--- config.mk ---
export PLATFORM = asap7
export DESIGN_NAME = condlogic_pw
export DESIGN_NICKNAME = d
export VERILOG_FILES = /design/src/rtl/condlogic_pw.sv
export SDC_FILE = /design/constraint.sdc
export NUM_CORES = 1
export LEC_CHECK = 0
export BUFFER_PORTS_ARGS = -buffer_cell BUFx3_ASAP7_75t_R
export CORE_MARGIN = 1
export CORE_UTILIZATION = 44
export CORNER = TC
export CTS_CLUSTER_SIZE = 25
export DETAILED_ROUTE_END_ITERATION = 16
export GPL_TIMING_DRIVEN = 0
export PLACE_DENSITY = 0.8
export SYNTH_ARGS = -nofsm -noshare
export SYNTH_HDL_FRONTEND = slang
export SYNTH_SLANG_ARGS = --single-unit
--- constraint.sdc ---
# times in ps, capacitances in fF
create_clock -name clk -period 280 [get_ports clk]
set_input_delay 14 -clock clk [delete_from_list [all_inputs] [get_ports clk]]
set_output_delay 14 -clock clk [all_outputs]
set_load 1 [all_outputs]
--- src/rtl/condlogic_pw.sv ---
// condlogic_pw: ARM condition evaluation with per-group NZCV write enables,
// a CondEx latch that holds across multi-cycle instructions, write gating,
// and an optional Thumb-style IT block sequencer.
// Optional feature macro: CONDLOGIC_IT_EN (IT sequencer; off by default).
module condlogic_pw #(
  parameter int unsigned FLAG_GROUPS = 2
) (
  input  logic                   clk,
  input  logic                   reset,
  input  logic [3:0]             Cond,
  input  logic [3:0]             ALUFlags,
  input  logic [FLAG_GROUPS-1:0] FlagW,
  input  logic                   PCS,
  input  logic                   NextPC,
  input  logic                   RegW,
  input  logic                   MemW,
  input  logic                   InstrStart,
  input  logic                   ITInstr,
  input  logic [3:0]             ITCond,
  input  logic [3:0]             ITMask,
  input  logic [2:0]             ITLen,
  output logic                   PCWrite,
  output logic                   RegWrite,
  output logic                   MemWrite,
  output logic                   CondEx,
  output logic [3:0]             Flags,
  output logic                   ITActive
);

  localparam int unsigned GW = 4 / FLAG_GROUPS;

  // Condition table over {N,Z,C,V}
  function automatic logic cond_eval(input logic [3:0] c, input logic [3:0] f);
    logic n, z, cy, v;
    n  = f[3];
    z  = f[2];
    cy = f[1];
    v  = f[0];
    case (c)
      4'h0:    cond_eval = z;
      4'h1:    cond_eval = ~z;
      4'h2:    cond_eval = cy;
      4'h3:    cond_eval = ~cy;
      4'h4:    cond_eval = n;
      4'h5:    cond_eval = ~n;
      4'h6:    cond_eval = v;
      4'h7:    cond_eval = ~v;
      4'h8:    cond_eval = cy & ~z;
      4'h9:    cond_eval = ~cy | z;
      4'hA:    cond_eval = (n == v);
      4'hB:    cond_eval = (n != v);
      4'hC:    cond_eval = ~z & (n == v);
      4'hD:    cond_eval = z | (n != v);
      4'hE:    cond_eval = 1'b1;
      default: cond_eval = 1'b0;
    endcase
  endfunction

  logic [3:0]             eff_cond;
  logic                   cex_q;
  logic [FLAG_GROUPS-1:0] fw_q;
  logic                   wr_en;

`ifdef CONDLOGIC_IT_EN
  typedef enum logic {IT_IDLE, IT_ACTIVE} it_state_t;

  it_state_t  state;
  logic [1:0] idx;
  logic [2:0] rem;
  logic [3:0] it_cond;
  logic [3:0] it_mask;
  logic       it_instr_q;
  logic       it_blk;
  logic       it_start;

  // Slot condition: base or inverted base per mask bit; AL never inverts
  always_comb begin
    eff_cond = Cond;
    if (state == IT_ACTIVE) begin
      if (it_mask[idx] || (it_cond == 4'hE)) eff_cond = it_cond;
      else                                   eff_cond = it_cond ^ 4'b0001;
    end
  end

  // The IT instruction itself is write-suppressed for all of its cycles
  assign it_blk   = InstrStart ? (ITInstr & (state == IT_IDLE)) : it_instr_q;
  assign wr_en    = CondEx & ~it_blk;
  assign it_start = InstrStart & ITInstr & (state == IT_IDLE) & (ITLen != 3'd0) & CondEx;
  assign ITActive = (state == IT_ACTIVE);

  // IT sequencer: load on IT start, step one slot per InstrStart, end on last slot or taken branch
  always_ff @(posedge clk) begin
    if (!reset) begin
      state      <= IT_IDLE;
      idx        <= 2'd0;
      rem        <= 3'd0;
      it_cond    <= 4'd0;
      it_mask    <= 4'd0;
      it_instr_q <= 1'b0;
    end else begin
      if (InstrStart) it_instr_q <= ITInstr & (state == IT_IDLE);
      case (state)
        IT_IDLE: begin
          if (it_start) begin
            state   <= IT_ACTIVE;
            it_cond <= ITCond;
            it_mask <= ITMask;
            rem     <= ITLen;
            idx     <= 2'd0;
          end
        end
        IT_ACTIVE: begin
          if (wr_en && PCS) begin
            state <= IT_IDLE;
            rem   <= 3'd0;
          end else if (InstrStart) begin
            rem <= rem - 3'd1;
            idx <= idx + 2'd1;
            if (rem <= 3'd1) state <= IT_IDLE;
          end
        end
        default: state <= IT_IDLE;
      endcase
    end
  end
`else
  logic unused_it;

  // IT inputs have no effect in this build
  assign unused_it = ^{ITInstr, ITCond, ITMask, ITLen};
  assign eff_cond  = Cond;
  assign wr_en     = CondEx;
  assign ITActive  = 1'b0;
`endif

  // Effective condition: fresh on InstrStart, otherwise the latched value
  assign CondEx   = InstrStart ? cond_eval(eff_cond, Flags) : cex_q;

  // Write gating toward the datapath
  assign PCWrite  = NextPC | (wr_en & PCS);
  assign RegWrite = wr_en & RegW;
  assign MemWrite = wr_en & MemW;

  // CondEx latch, delayed flag-write enables and per-group NZCV update
  always_ff @(posedge clk) begin
    if (!reset) begin
      Flags <= 4'b0000;
      fw_q  <= '0;
      cex_q <= 1'b0;
    end else begin
      if (InstrStart) cex_q <= CondEx;
      fw_q <= FlagW & {FLAG_GROUPS{wr_en}};
      for (int unsigned g = 0; g < FLAG_GROUPS; g++) begin
        if (fw_q[g]) Flags[GW*g +: GW] <= ALUFlags[GW*g +: GW];
      end
    end
  end

endmodule

Word-level counts from Yosys, hierarchy flattened
Index checks and enable logic that the tools add are counted.
{"block": "totals", "register_bits": 7, "input_bits": 29, "out_inout_bits": 9, "wordCells": 36}
{"block": "op_classes", "eq_ne": 16, "muxes": 2, "n_bitwise": 13, "reduce_logical": 1}
{"op": "equality test 4 bit (second input constant)", "n": 7}
{"op": "equality test 4 x 3 -> 1 bit (second input constant)", "n": 4}
{"op": "one-hot mux 1 bit (15 select lines)", "n": 1}
{"op": "equality test 4 x 2 -> 1 bit (second input constant)", "n": 2}
{"op": "bitwise AND 1 bit", "n": 5}
{"op": "equality test 4 x 1 -> 1 bit (second input constant)", "n": 1}
{"op": "zero test 4 bit", "n": 1}
{"op": "inverter 1 bit", "n": 4}
{"op": "OR 1 bit", "n": 3}
{"op": "bitwise AND 2 bit", "n": 1}
{"op": "equality test 1 bit", "n": 1}
{"op": "two-way mux 1 bit", "n": 1}
{"op": "!= test 1 bit", "n": 1}

Logic depth before layout (Yosys ltp)
Gate-level depths: netlist (run 1).
{"block": "logic_depth", "word_depth": 6, "mapped_depth": 6, "depth_no_buf": 5}

Worst setup path after synthesis (run 1)
Ideal clock, no wire load.
{"block": "synth_timing", "path_type": "reg2out", "startpoint": "reg Flags[0]", "endpoint": "out MemWrite", "t_arrival_ps": 223.4, "t_required_ps": 266.0, "slack_ps": 42.6, "stages_incl_launch_ff": 6, "n_path_buf": 0, "cell_sequence": "DFFHQNx1 -> XNOR2x2 -> OA21x2 -> OA21x2 -> OA211x2 -> AO221x2"}
{"block": "synth_via", "elab_chain_len": 5, "elab_cells_between_ends": 8, "classes_between": "eq/ne (2); mux (2); bitwise (4)"}
{"item": "from (decl)", "line": "26", "rtl": "output logic [3:0] Flags,"}
{"item": "from (signal, indexed assignment)", "line": "154", "rtl": "if (fw_q[g]) Flags[GW*g +: GW] <= ALUFlags[GW*g +: GW];"}
{"item": "!= test 1 bit or equality test 1 bit (tied branches)"}
{"item": "OR 1 bit or bitwise AND 1 bit (tied branches)", "line": "53, 52"}
{"item": "one-hot mux 1 bit (15 select lines) (*)", "line": "39", "rtl": "case (c)"}
{"item": "two-way mux 1 bit (*)", "line": "137", "rtl": "assign CondEx = InstrStart ? cond_eval(eff_cond, Flags) : cex_q;"}
{"item": "bitwise AND 1 bit (*)", "line": "142", "rtl": "assign MemWrite = wr_en & MemW;"}
{"item": "to (decl)", "line": "24", "rtl": "output logic MemWrite,"}
Every way passes the cells marked *; elsewhere a longest branch is shown, timed or not.

Worst setup path in the final report (run 1)
{"block": "layout_timing", "startpoint": "reg Flags[1]", "endpoint": "out MemWrite"}
{"block": "layout_via", "elab_chain_len": 5, "elab_cells_between_ends": 6, "classes_between": "mux (2); bitwise (4)"}
{"item": "inverter 1 bit", "line": "43, 49"}
{"item": "OR 1 bit", "line": "49", "rtl": "4'h9: cond_eval = ~cy | z;"}
{"item": "one-hot mux 1 bit (15 select lines) (*)", "line": "39"}
{"item": "two-way mux 1 bit (*)", "line": "137"}
{"item": "bitwise AND 1 bit (*)", "line": "142"}
Marked as above.

==> summary.txt, run 1 <==
Sink Count -> 7
Hold endpoint -> Flags[2]$_SDFFE_PN0P_
Top-level port count -> 38
GRT overflow -> 0
Vias -> 739
M4 Track Usage GR -> 2.06%
Final Util -> 69.6%
RR Startpoint -> Flags[1]$_SDFFE_PN0P_
DP Worst Slack -> 17.1 ps
Worst setup EP type -> output port
RR Endpoint -> cex_q$_SDFFE_PN0P_
Placed cell area -> 11.1 sq um
Vias in the first global route -> 735
Detail Route Antenna Nets -> 0
Max-slew headroom -> 86.0%
Worst Hold Class -> in2reg
GP Congestion -> 0.458
CTS tree -> built
Fraction of registers with async set/reset -> 0%
PwrDens -> 7790 nW/um^2
RSZ-0062 raised after global routing -> true
Worst vdd ir -> 0.00267 V
Clk pin slew, worst setup/hold paths -> 15 ps
Worst Path Required -> 266 ps
Worst Path Max Fanout -> 6
Post-Syn Nets -> 94
DRC violations left -> 0
Setup TNS -> -41.0 ps
Largest net degree at the start of global routing -> 11
Row count -> 15
Die outline area -> 40.0 sq um
Worst Tran Pin Value -> 44.8 ps
Status -> complete, but fails checks
Violated checks -> setup timing
Synth warn -> 1
Hold path cells -> 2
Die Span Y -> 6.33 um
Syn avg cell area -> 0.127 sq um
Layout cell share with drive strength beyond 1 -> 64.6%
Synth top cells by count -> OA211x2, AND3x1, DFFHQNx1
M2 Routed Length -> 62 um
Global routing M2 resource utilization -> 11.0%
Worst r2r path cells -> 7
Num CTS Buffers -> 3
Max-slew violation count -> 0
Antenna cells -> 0
Die Width -> 6.33 um
Worst clock skew -> 1.92 ps
First-pass GRT wire length -> 285 um
Flops & latches, synth -> 7
Post-CTS sizing -> 0
Area leader, netlist -> DFFHQNx1
CTS root buffer -> BUFx2
Worst hold start -> ALUFlags[2]
Post-Syn Area -> 8.24 sq um
Clk buf depth -> 2
Synth top area cells -> DFFHQNx1, OA211x2, AND3x1
Sequential fraction of the synthesis area -> 24.8%
Power Total -> 93.7 uW
Insertion delay to the later sink of the worst-skew pair -> 37 ps
Final wirelength -> 161 um
I/O Buffers -> 23
Area growth syn-to-layout -> 46.0%
WL M3 -> 72 um
Number of H-tree levels -> 1
GR M3 Demand/Resource -> 10.2%
Final worst-path cycle share -> 106%
Final HPWL DP -> 129 um
Final setup viols -> 4
Top Usage Layer GRT -> M2
R2r setup slk -> 30 ps
Setup WS post-layout -> -17.4 ps
CP arrival -> 283 ps
Final Cell Area -> 12.0 sq um
Core area -> 17.3 sq um
Initial Util -> 47.7%
GRT Total Usage -> 5.48%
Total length of routed M4 wires -> 15 um
Wire per inst -> 1.25 um
Synth cell types -> 20
Nets@finish -> 129
Synth Flop Type -> DFFHQNx1
Startpoint types -> flop
Cells after synthesis -> 65
Router iterations before antenna repair -> 4
Leak -> 0.0115 uW
Final hold vios -> 0
Initial DRC Count -> 33
F_max -> 3360 MHz
Max_cap viols -> 0
Crit path time final -> 297 ps
Top cell type's share of synthesized area -> 24.8%
Most frequent cell after synthesis -> OA211x2
Crit Path Class -> reg2out
Via density -> 5.73
-- how the worst max path moves through the flow --
| stage | startpoint | slack, ps | end | depth (start not counted) |
|---|---|---|---|---|
| after detailed placement | Flags[0]$_SDFFE_PN0P_ | 17 | RegWrite | 6 |
| after floorplan | Flags[0]$_SDFFE_PN0P_ | 43 | MemWrite | 5 |
| after global placement | Flags[0]$_SDFFE_PN0P_ | 17 | RegWrite | 6 |
| final | Flags[1]$_SDFFE_PN0P_ | -17 | MemWrite | 7 |
| after global routing | Flags[3]$_SDFFE_PN0P_ | -26 | RegWrite | 6 |
| after CTS | Flags[3]$_SDFFE_PN0P_ | -19 | MemWrite | 6 |
-- placed cells by master (no fill, tap or decap), drive strengths merged --
cell type	synthesis	final
AO221	3	3
INV	7	7
AND3	8	8
XNOR2	2	2
AND4	2	2
AOI221	1	1
BUF	4	38
NOR2	4	4
OA211	10	10
AO211	3	3
AO21	2	2
AO32	1	1
NAND2	5	5
DFFHQN	7	7
OA21	5	5
TIELO	1	1
-- cells by family after synthesis --
group                     Yosys count  synth area share [%]
buffers and inverters              11                  8.85
AOI/OAI and AO/OA                  25                  40.7
xor gates and xnor gates            2                  3.89
other                               1                 0.531
and+or+nand+nor                    19                  21.2
DFF                                 7                  24.8
-- final cells by class --
cell class / instances / area, sq um
multi-input cells: 46 / 5.42
inverters: 7 / 0.365
repair buffers: 30 / 2.62
fillers: 98 / 5.25
flip-flops and latches: 7 / 2.04
tie cells: 1 / 0.0437
clock buffers: 4 / 0.292
well taps: 30 / 0.875
plain buffers: 4 / 0.365
-- per-layer routing --
layer	vias up	part of all wire [%]
M5	0	6.8
M6	0	0
M2	367	39
M3	49	45
M7	-	0
M1	309	-
M4	14	9.3
-- report_power, final --
part | internal [uW] | total (uW) | switching [uW]
clock | 14.4 | 25.0 | 10.6
combinational | 20.4 | 34.1 | 13.7
sequential | 32.7 | 34.7 | 1.92
total | 67.5 | 93.7 | 26.2
-- per-stage QoR --
stage               instances  hold slack, ps
global placement          118            48.2
CTS                       127            7.26
global route              129            5.91
floorplan                  65            33.1
detailed placement        118            48.6
finish                    129            7.60
-- worst max-delay path, stage by stage (launching register included) --
cell and delay (ps):
DFFHQNx1 64, INVx4 11, OA211x2 31, AO32x1 34, BUFx6f 22, OA211x2 31
AO221x2 36, BUFx3 18
-- sequential cells by signal, indices dropped and copies added, names as in the netlist --
name / count
cex_q: 1
fw_q: 2
Flags: 4
-- timing repair --
| action | CTS | global route |
|---|---|---|
| setup endpoints to repair | 4 | 4 |
| hold buffers | 0 | 0 |
| gates cloned | 0 | 0 |
| pin swaps | 6 | 4 |
| setup buffers | 5 | 2 |
Power figures use the tool's default switching activity.
==> inputs of run 2 (changes only) <==
- RECOVER_POWER: default -> 25
==> summary.txt, run 2 (synthesized netlist as in run 1, its figures left out) <==
Status -> complete, but fails checks
Violated checks -> setup timing
Crit Path Class -> reg2out
Clk pin slew, worst setup/hold paths -> 15 ps (about the same)
Internal power -> 67.3 uW (-0.30%)
Setup TNS -> -41.0 ps (unchanged)
Worst Tran Pin Value -> 44.8 ps (unchanged)
Total length of routed M4 wires -> 15 um (unchanged)
DRC violations left -> 0 (unchanged)
Comb power frac -> 36.3% (about the same)
Area growth syn-to-layout -> 45.7%
Placed cell area -> 11.1 sq um (unchanged)
Router iterations before antenna repair -> 4 (unchanged)
FILL cells -> 100 (+2.0%)
Sink Count -> 7 (unchanged)
Sw Pwr -> 26.2 uW (about the same)
Largest net degree at the start of global routing -> 11 (unchanged)
Die Span Y -> 6.33 um (unchanged)
Final setup viols -> 4 (unchanged)
First-pass GRT wire length -> 285 um (unchanged)
Largest reg by FF count -> Flags
Worst vdd ir -> 0.00267 V (about the same)
Row count -> 15 (unchanged)
Sequential Area -> 2.04 sq um (unchanged)
Insertion delay to the later sink of the worst-skew pair -> 37 ps (about the same)
Initial Util -> 47.7% (unchanged)
Max-slew headroom -> 86.0% (unchanged)
Worst Path Max Fanout -> 6 (unchanged)
Clock power frac -> 26.7% (about the same)
CP arrival -> 283 ps (about the same)
Die outline area -> 40.0 sq um (unchanged)
Setup WS post-layout -> -17.4 ps (unchanged)
GP Congestion -> 0.458 (unchanged)
Sequential power share -> 37.0% (about the same)
Final Cell Area -> 12.0 sq um (-0.24%)
GRT Total Usage -> 5.48% (unchanged)
Crit path time final -> 297 ps (unchanged)
M2 Routed Length -> 62 um (unchanged)
Vias in the first global route -> 735 (unchanged)
Worst Path Required -> 266 ps (about the same)
Commonest non-fill, non-tap cells in the layout -> BUFx3, OA211x2, BUFx2, AND3x1, DFFHQNx1
Net Sw Frac -> 28.0% (+0.044 points)
Clk buf depth -> 2 (unchanged)
Max_cap viols -> 0 (unchanged)
Power Total -> 93.5 uW (-0.23%)
Worst Hold Class -> in2reg
Leak -> 0.0113 uW (-1.1%)
RSZ-0062 raised after global routing -> true
Footprint of the multi-input gates -> 5.42 sq um (unchanged)
Final hold vios -> 0 (unchanged)
I/O Buffers -> 23 (unchanged)
Antenna cells -> 0 (unchanged)
GRT overflow -> 0 (unchanged)
Layout cell share with drive strength beyond 1 -> 64.6% (unchanged)
Worst clock skew -> 1.92 ps (unchanged)
Leading cell type in the layout, fill and taps excluded -> BUFx3
Largest regs -> Flags x4, fw_q x2, cex_q x1
Number of H-tree levels -> 1 (unchanged)
Placed insts -> 118 (unchanged)
CTS tree -> built
Wire per inst -> 1.25 um (unchanged)
Detail Route Antenna Nets -> 0 (unchanged)
Final wirelength -> 161 um (unchanged)
Vias -> 739 (unchanged)
Core area -> 17.3 sq um (unchanged)
Max FFs per register -> 4 (unchanged)
Worst setup EP type -> output port
WL M3 -> 72 um (unchanged)
Post-CTS sizing -> 0 (unchanged)
Top-level port count -> 38 (unchanged)
Nets@finish -> 129 (unchanged)
Final worst-path cycle share -> 106% (unchanged)
Die Width -> 6.33 um (unchanged)
R2r setup slk -> 30 ps (about the same)
Num CTS Buffers -> 3 (unchanged)
Hold buffers post-CTS -> 0 (unchanged)
Fin cells -> 129 (unchanged)
CTS root buffer -> BUFx2
F_max -> 3360 MHz (unchanged)
Startpoint types -> flop
Max-slew violation count -> 0 (unchanged)
PwrDens -> 7790 nW/um^2 (about the same)
Via density -> 5.73 (unchanged)
Initial DRC Count -> 33 (unchanged)
Final HPWL DP -> 129 um (unchanged)
## run 2: cell types whose count changed in the layout (fill, tap and decap cells not counted)
cell   delta
BUFx2     +2
BUFx3     -2
## run 2: metal layers
layer  global-route usage, %  vias to the layer above  share of wire [%]
M3                      10.2                       49                 45
M1                         -                      309                  -
M5                      3.69                        0                6.8
M4                      2.06                       14                9.3
M2                      11.0                      367                 39
M7                         0                        -                  0
M6                         0                        0                  0
## run 2: metrics by stage
stage	hold WS, ps	util, %	setup slack [ps]
global route	5.91	69.5	-26.5
finish	7.60	69.5	-17.4
floorplan	33.1	-	42.6
CTS	7.26	68.6	-18.6
global placement	48.2	64.4	17.5
detailed placement	48.6	64.4	17.1
## run 2: worst max-delay path: stages, from the launching register on
cell	delay [ps]
DFFHQNx1	64
INVx4	11
OA211x2	31
AO32x1	34
BUFx6f	22
OA211x2	31
AO221x2	36
BUFx3	18
## run 2: path summary, 6_finish.rpt
check | to | cells after the start | from
worst max-delay path | MemWrite | 7 | Flags[1]$_SDFFE_PN0P_
worst min-delay path | Flags[2]$_SDFFE_PN0P_ | 2 | ALUFlags[2]
worst max register to register | cex_q$_SDFFE_PN0P_ | 7 | Flags[1]$_SDFFE_PN0P_
worst min register to register | Flags[1]$_SDFFE_PN0P_ | 1 | fw_q[0]$_SDFF_PN0_
## run 2: power by group through the flow
stage               Sequential [uW]  Clock (uW)  Combinational (uW)
global placement               36.0           0                30.2
CTS                            34.7        25.2                32.9
finish                         34.6        25.0                33.9
global route                   34.7        26.9                35.6
floorplan                      35.8           0                18.4
detailed placement             36.1           0                30.4
## run 2: timing repair
| action | in CTS | in global routing |
|---|---|---|
| setup buffers | 5 | 2 |
| setup endpoints to repair | 4 | 4 |
| pin swaps | 6 | 4 |
## run 2: layout make-up
class                           count  area share [%]
Tap cell                           30            7.29
Clock buffer                        4            2.43
Sequential cell                     7            17.0
Multi-Input combinational cell     46            45.2
Buffer                              4            3.04
Timing Repair Buffer               30            21.6
Tie cell                            1           0.365
Inverter                            7            3.04
==> inputs of run 3 (changes only) <==
- BUFFER_PORTS_ARGS: -buffer_cell BUFx3_ASAP7_75t_R -> -buffer_cell BUFx2_ASAP7_75t_R
==> summary.txt, run 3 (synthesized netlist as in run 1, its figures left out) <==
Status -> complete, but fails checks
Violated checks -> setup timing
Insertion delay to the later sink of the worst-skew pair -> 37 ps (about the same)
Die Width -> 6.33 um (unchanged)
Final worst-path cycle share -> 106% (about the same)
Top-level port count -> 38 (unchanged)
Leading cell type in the layout, fill and taps excluded -> BUFx2
CP arrival -> 283 ps (about the same)
Largest reg by FF count -> Flags
Final hold vios -> 0 (unchanged)
FILL cells -> 113 (+13%)
CTS root buffer -> BUFx2
Number of H-tree levels -> 1 (unchanged)
Final setup viols -> 4 (unchanged)
Commonest non-fill, non-tap cells in the layout -> BUFx2, OA211x2, BUFx3, AND3x1, DFFHQNx1
First-pass GRT wire length -> 286 um (+0.35%)
Worst Path Required -> 266 ps (about the same)
Setup TNS -> -39.6 ps (+1.42 ps)
Worst setup EP type -> output port
Largest net degree at the start of global routing -> 11 (unchanged)
I/O Buffers -> 23 (unchanged)
Worst Hold Class -> in2reg
Worst clock skew -> 1.89 ps (-0.0308 ps)
GRT overflow -> 0 (unchanged)
Row count -> 15 (unchanged)
Final Cell Area -> 11.8 sq um (-1.6%)
Crit Path Class -> reg2out
Wire per inst -> 1.28 um (+2.3%)
Most used cell, CP -> OA211x2
Die outline area -> 40.0 sq um (unchanged)
Max_cap viols -> 0 (unchanged)
Core area -> 17.3 sq um (unchanged)
Die Span Y -> 6.33 um (unchanged)
Num CTS Buffers -> 3 (unchanged)
Vias -> 761 (+3.0%)
Largest regs -> Flags x4, fw_q x2, cex_q x1
Worst path cell trace -> INVx4, OA211x2, AO32x1, BUFx6f, OA211x2, AO221x2, BUFx3
Startpoint types -> flop
Via density -> 5.85 (+2.2%)
CTS tree -> built
Clk pin slew, worst setup/hold paths -> 15 ps (about the same)
Final wirelength -> 166 um (+3.1%)
Nets@finish -> 130 (+0.78%)
F_max -> 3360 MHz (about the same)
Router iterations before antenna repair -> 4 (unchanged)
Sink Count -> 7 (unchanged)
Detail Route Antenna Nets -> 0 (unchanged)
PwrDens -> 7790 nW/um^2 (about the same)
Worst path max stage delay -> 64 ps (about the same)
Worst Tran Pin Value -> 46.1 ps (+1.24 ps)
Buf/Inv on CP -> 3 (unchanged)
Setup WS post-layout -> -17.4 ps (-0.0121 ps)
GRT Total Usage -> 5.56% (+0.088 points)
Max-slew violation count -> 0 (unchanged)
Placed cell area -> 10.8 sq um (-3.0%)
Slowest cell on crit path -> DFFHQNx1
Worst Path Max Fanout -> 6 (unchanged)
Antenna cells -> 0 (unchanged)
DRC violations left -> 0 (unchanged)
Initial DRC Count -> 46 (+39%)
Max FFs per register -> 4 (unchanged)
Worst vdd ir -> 0.00230 V (-14%)
GP Congestion -> 0.459 (+0.22%)
RSZ-0062 raised after global routing -> true
CP top delay family -> compound AO/OA/AOI/OAI gates
Leak -> 0.0108 uW (-4.5%)
Area growth syn-to-layout -> 43.4%
Max-slew headroom -> 85.6% (-0.39 points)
Crit path time final -> 297 ps (+0.0121 ps)
Initial Util -> 47.7% (unchanged)
Layout cell share with drive strength beyond 1 -> 65.0% (+0.35 points)
Vias in the first global route -> 748 (+1.8%)
Power Total -> 92.0 uW (-1.6%)
Final HPWL DP -> 131 um (+1.3%)
Clk buf depth -> 2 (unchanged)
[run 3: path summary, 6_finish.rpt]
| path | start | end | slack, ps | cells past startpoint |
|---|---|---|---|---|
| worst max-delay path | Flags[1]$_SDFFE_PN0P_ | RegWrite | -17 | 7 |
| worst min register to register | fw_q[0]$_SDFF_PN0_ | Flags[1]$_SDFFE_PN0P_ | 81 | 1 |
| worst min-delay path | ALUFlags[1] | Flags[1]$_SDFFE_PN0P_ | 9 | 2 |
| worst max register to register | Flags[1]$_SDFFE_PN0P_ | cex_q$_SDFFE_PN0P_ | 32 | 7 |
[run 3: repair_timing]
action / 4_1_cts / 5_1_grt
hold buffers: 0 / 0
setup buffers: 6 / 2
endpoints found under the setup margin: 4 / 4
gates resized for setup: 4 / 0
pin swaps: 1 / 2
[run 3: worst reg2reg max path: stages, from the launching register on]
cell	delay [ps]
DFFHQNx1	64
INVx4	10
OA211x2	31
AO32x1	33
BUFx6f	22
BUFx3	19
OA211x2	30
AO221x2	35
[run 3: metal layers]
layer  global-route usage, %  vias to the layer above  routed length, um
M1                         -                      311                  -
M2                      10.5                      386                 56
M3                      10.2                       48                 79
M4                      2.16                       16                 16
M5                      4.64                        0                 14
M6                         0                        0                  0
M7                         0                        -                  0
[run 3: power breakdown]
group          internal [uW]  leakage [uW]  switching (uW)  total (uW)
combinational           18.5       0.00899            13.7        32.2
sequential              32.7       0.00156            1.87        34.6
clock                   14.4      0.000273            10.8        25.1
total                   65.6        0.0108            26.4        92.0
[run 3: layout make-up]
| class | count | area (sq um) | share of cell area [%] |
|---|---|---|---|
| repair buffers | 31 | 2.41 | 20.4 |
| inverters | 7 | 0.365 | 3.09 |
| multi-input cells | 46 | 5.42 | 45.9 |
| tie cells | 1 | 0.0437 | 0.370 |
| clock buffers | 4 | 0.292 | 2.47 |
| flip-flops and latches | 7 | 2.04 | 17.3 |
| well taps | 30 | 0.875 | 7.41 |
| plain buffers | 4 | 0.365 | 3.09 |
[run 3: through the flow]
step	setup slack (ps)	cells	hold slack, ps	util (%)
after CTS	-19.6	128	8.19	67.5
after global placement	15.9	118	49.7	62.4
after detailed placement	14.0	118	49.9	62.4
final	-17.4	130	8.55	68.4
after floorplan	42.6	65	33.1	-
after global routing	-24.4	130	6.42	68.4
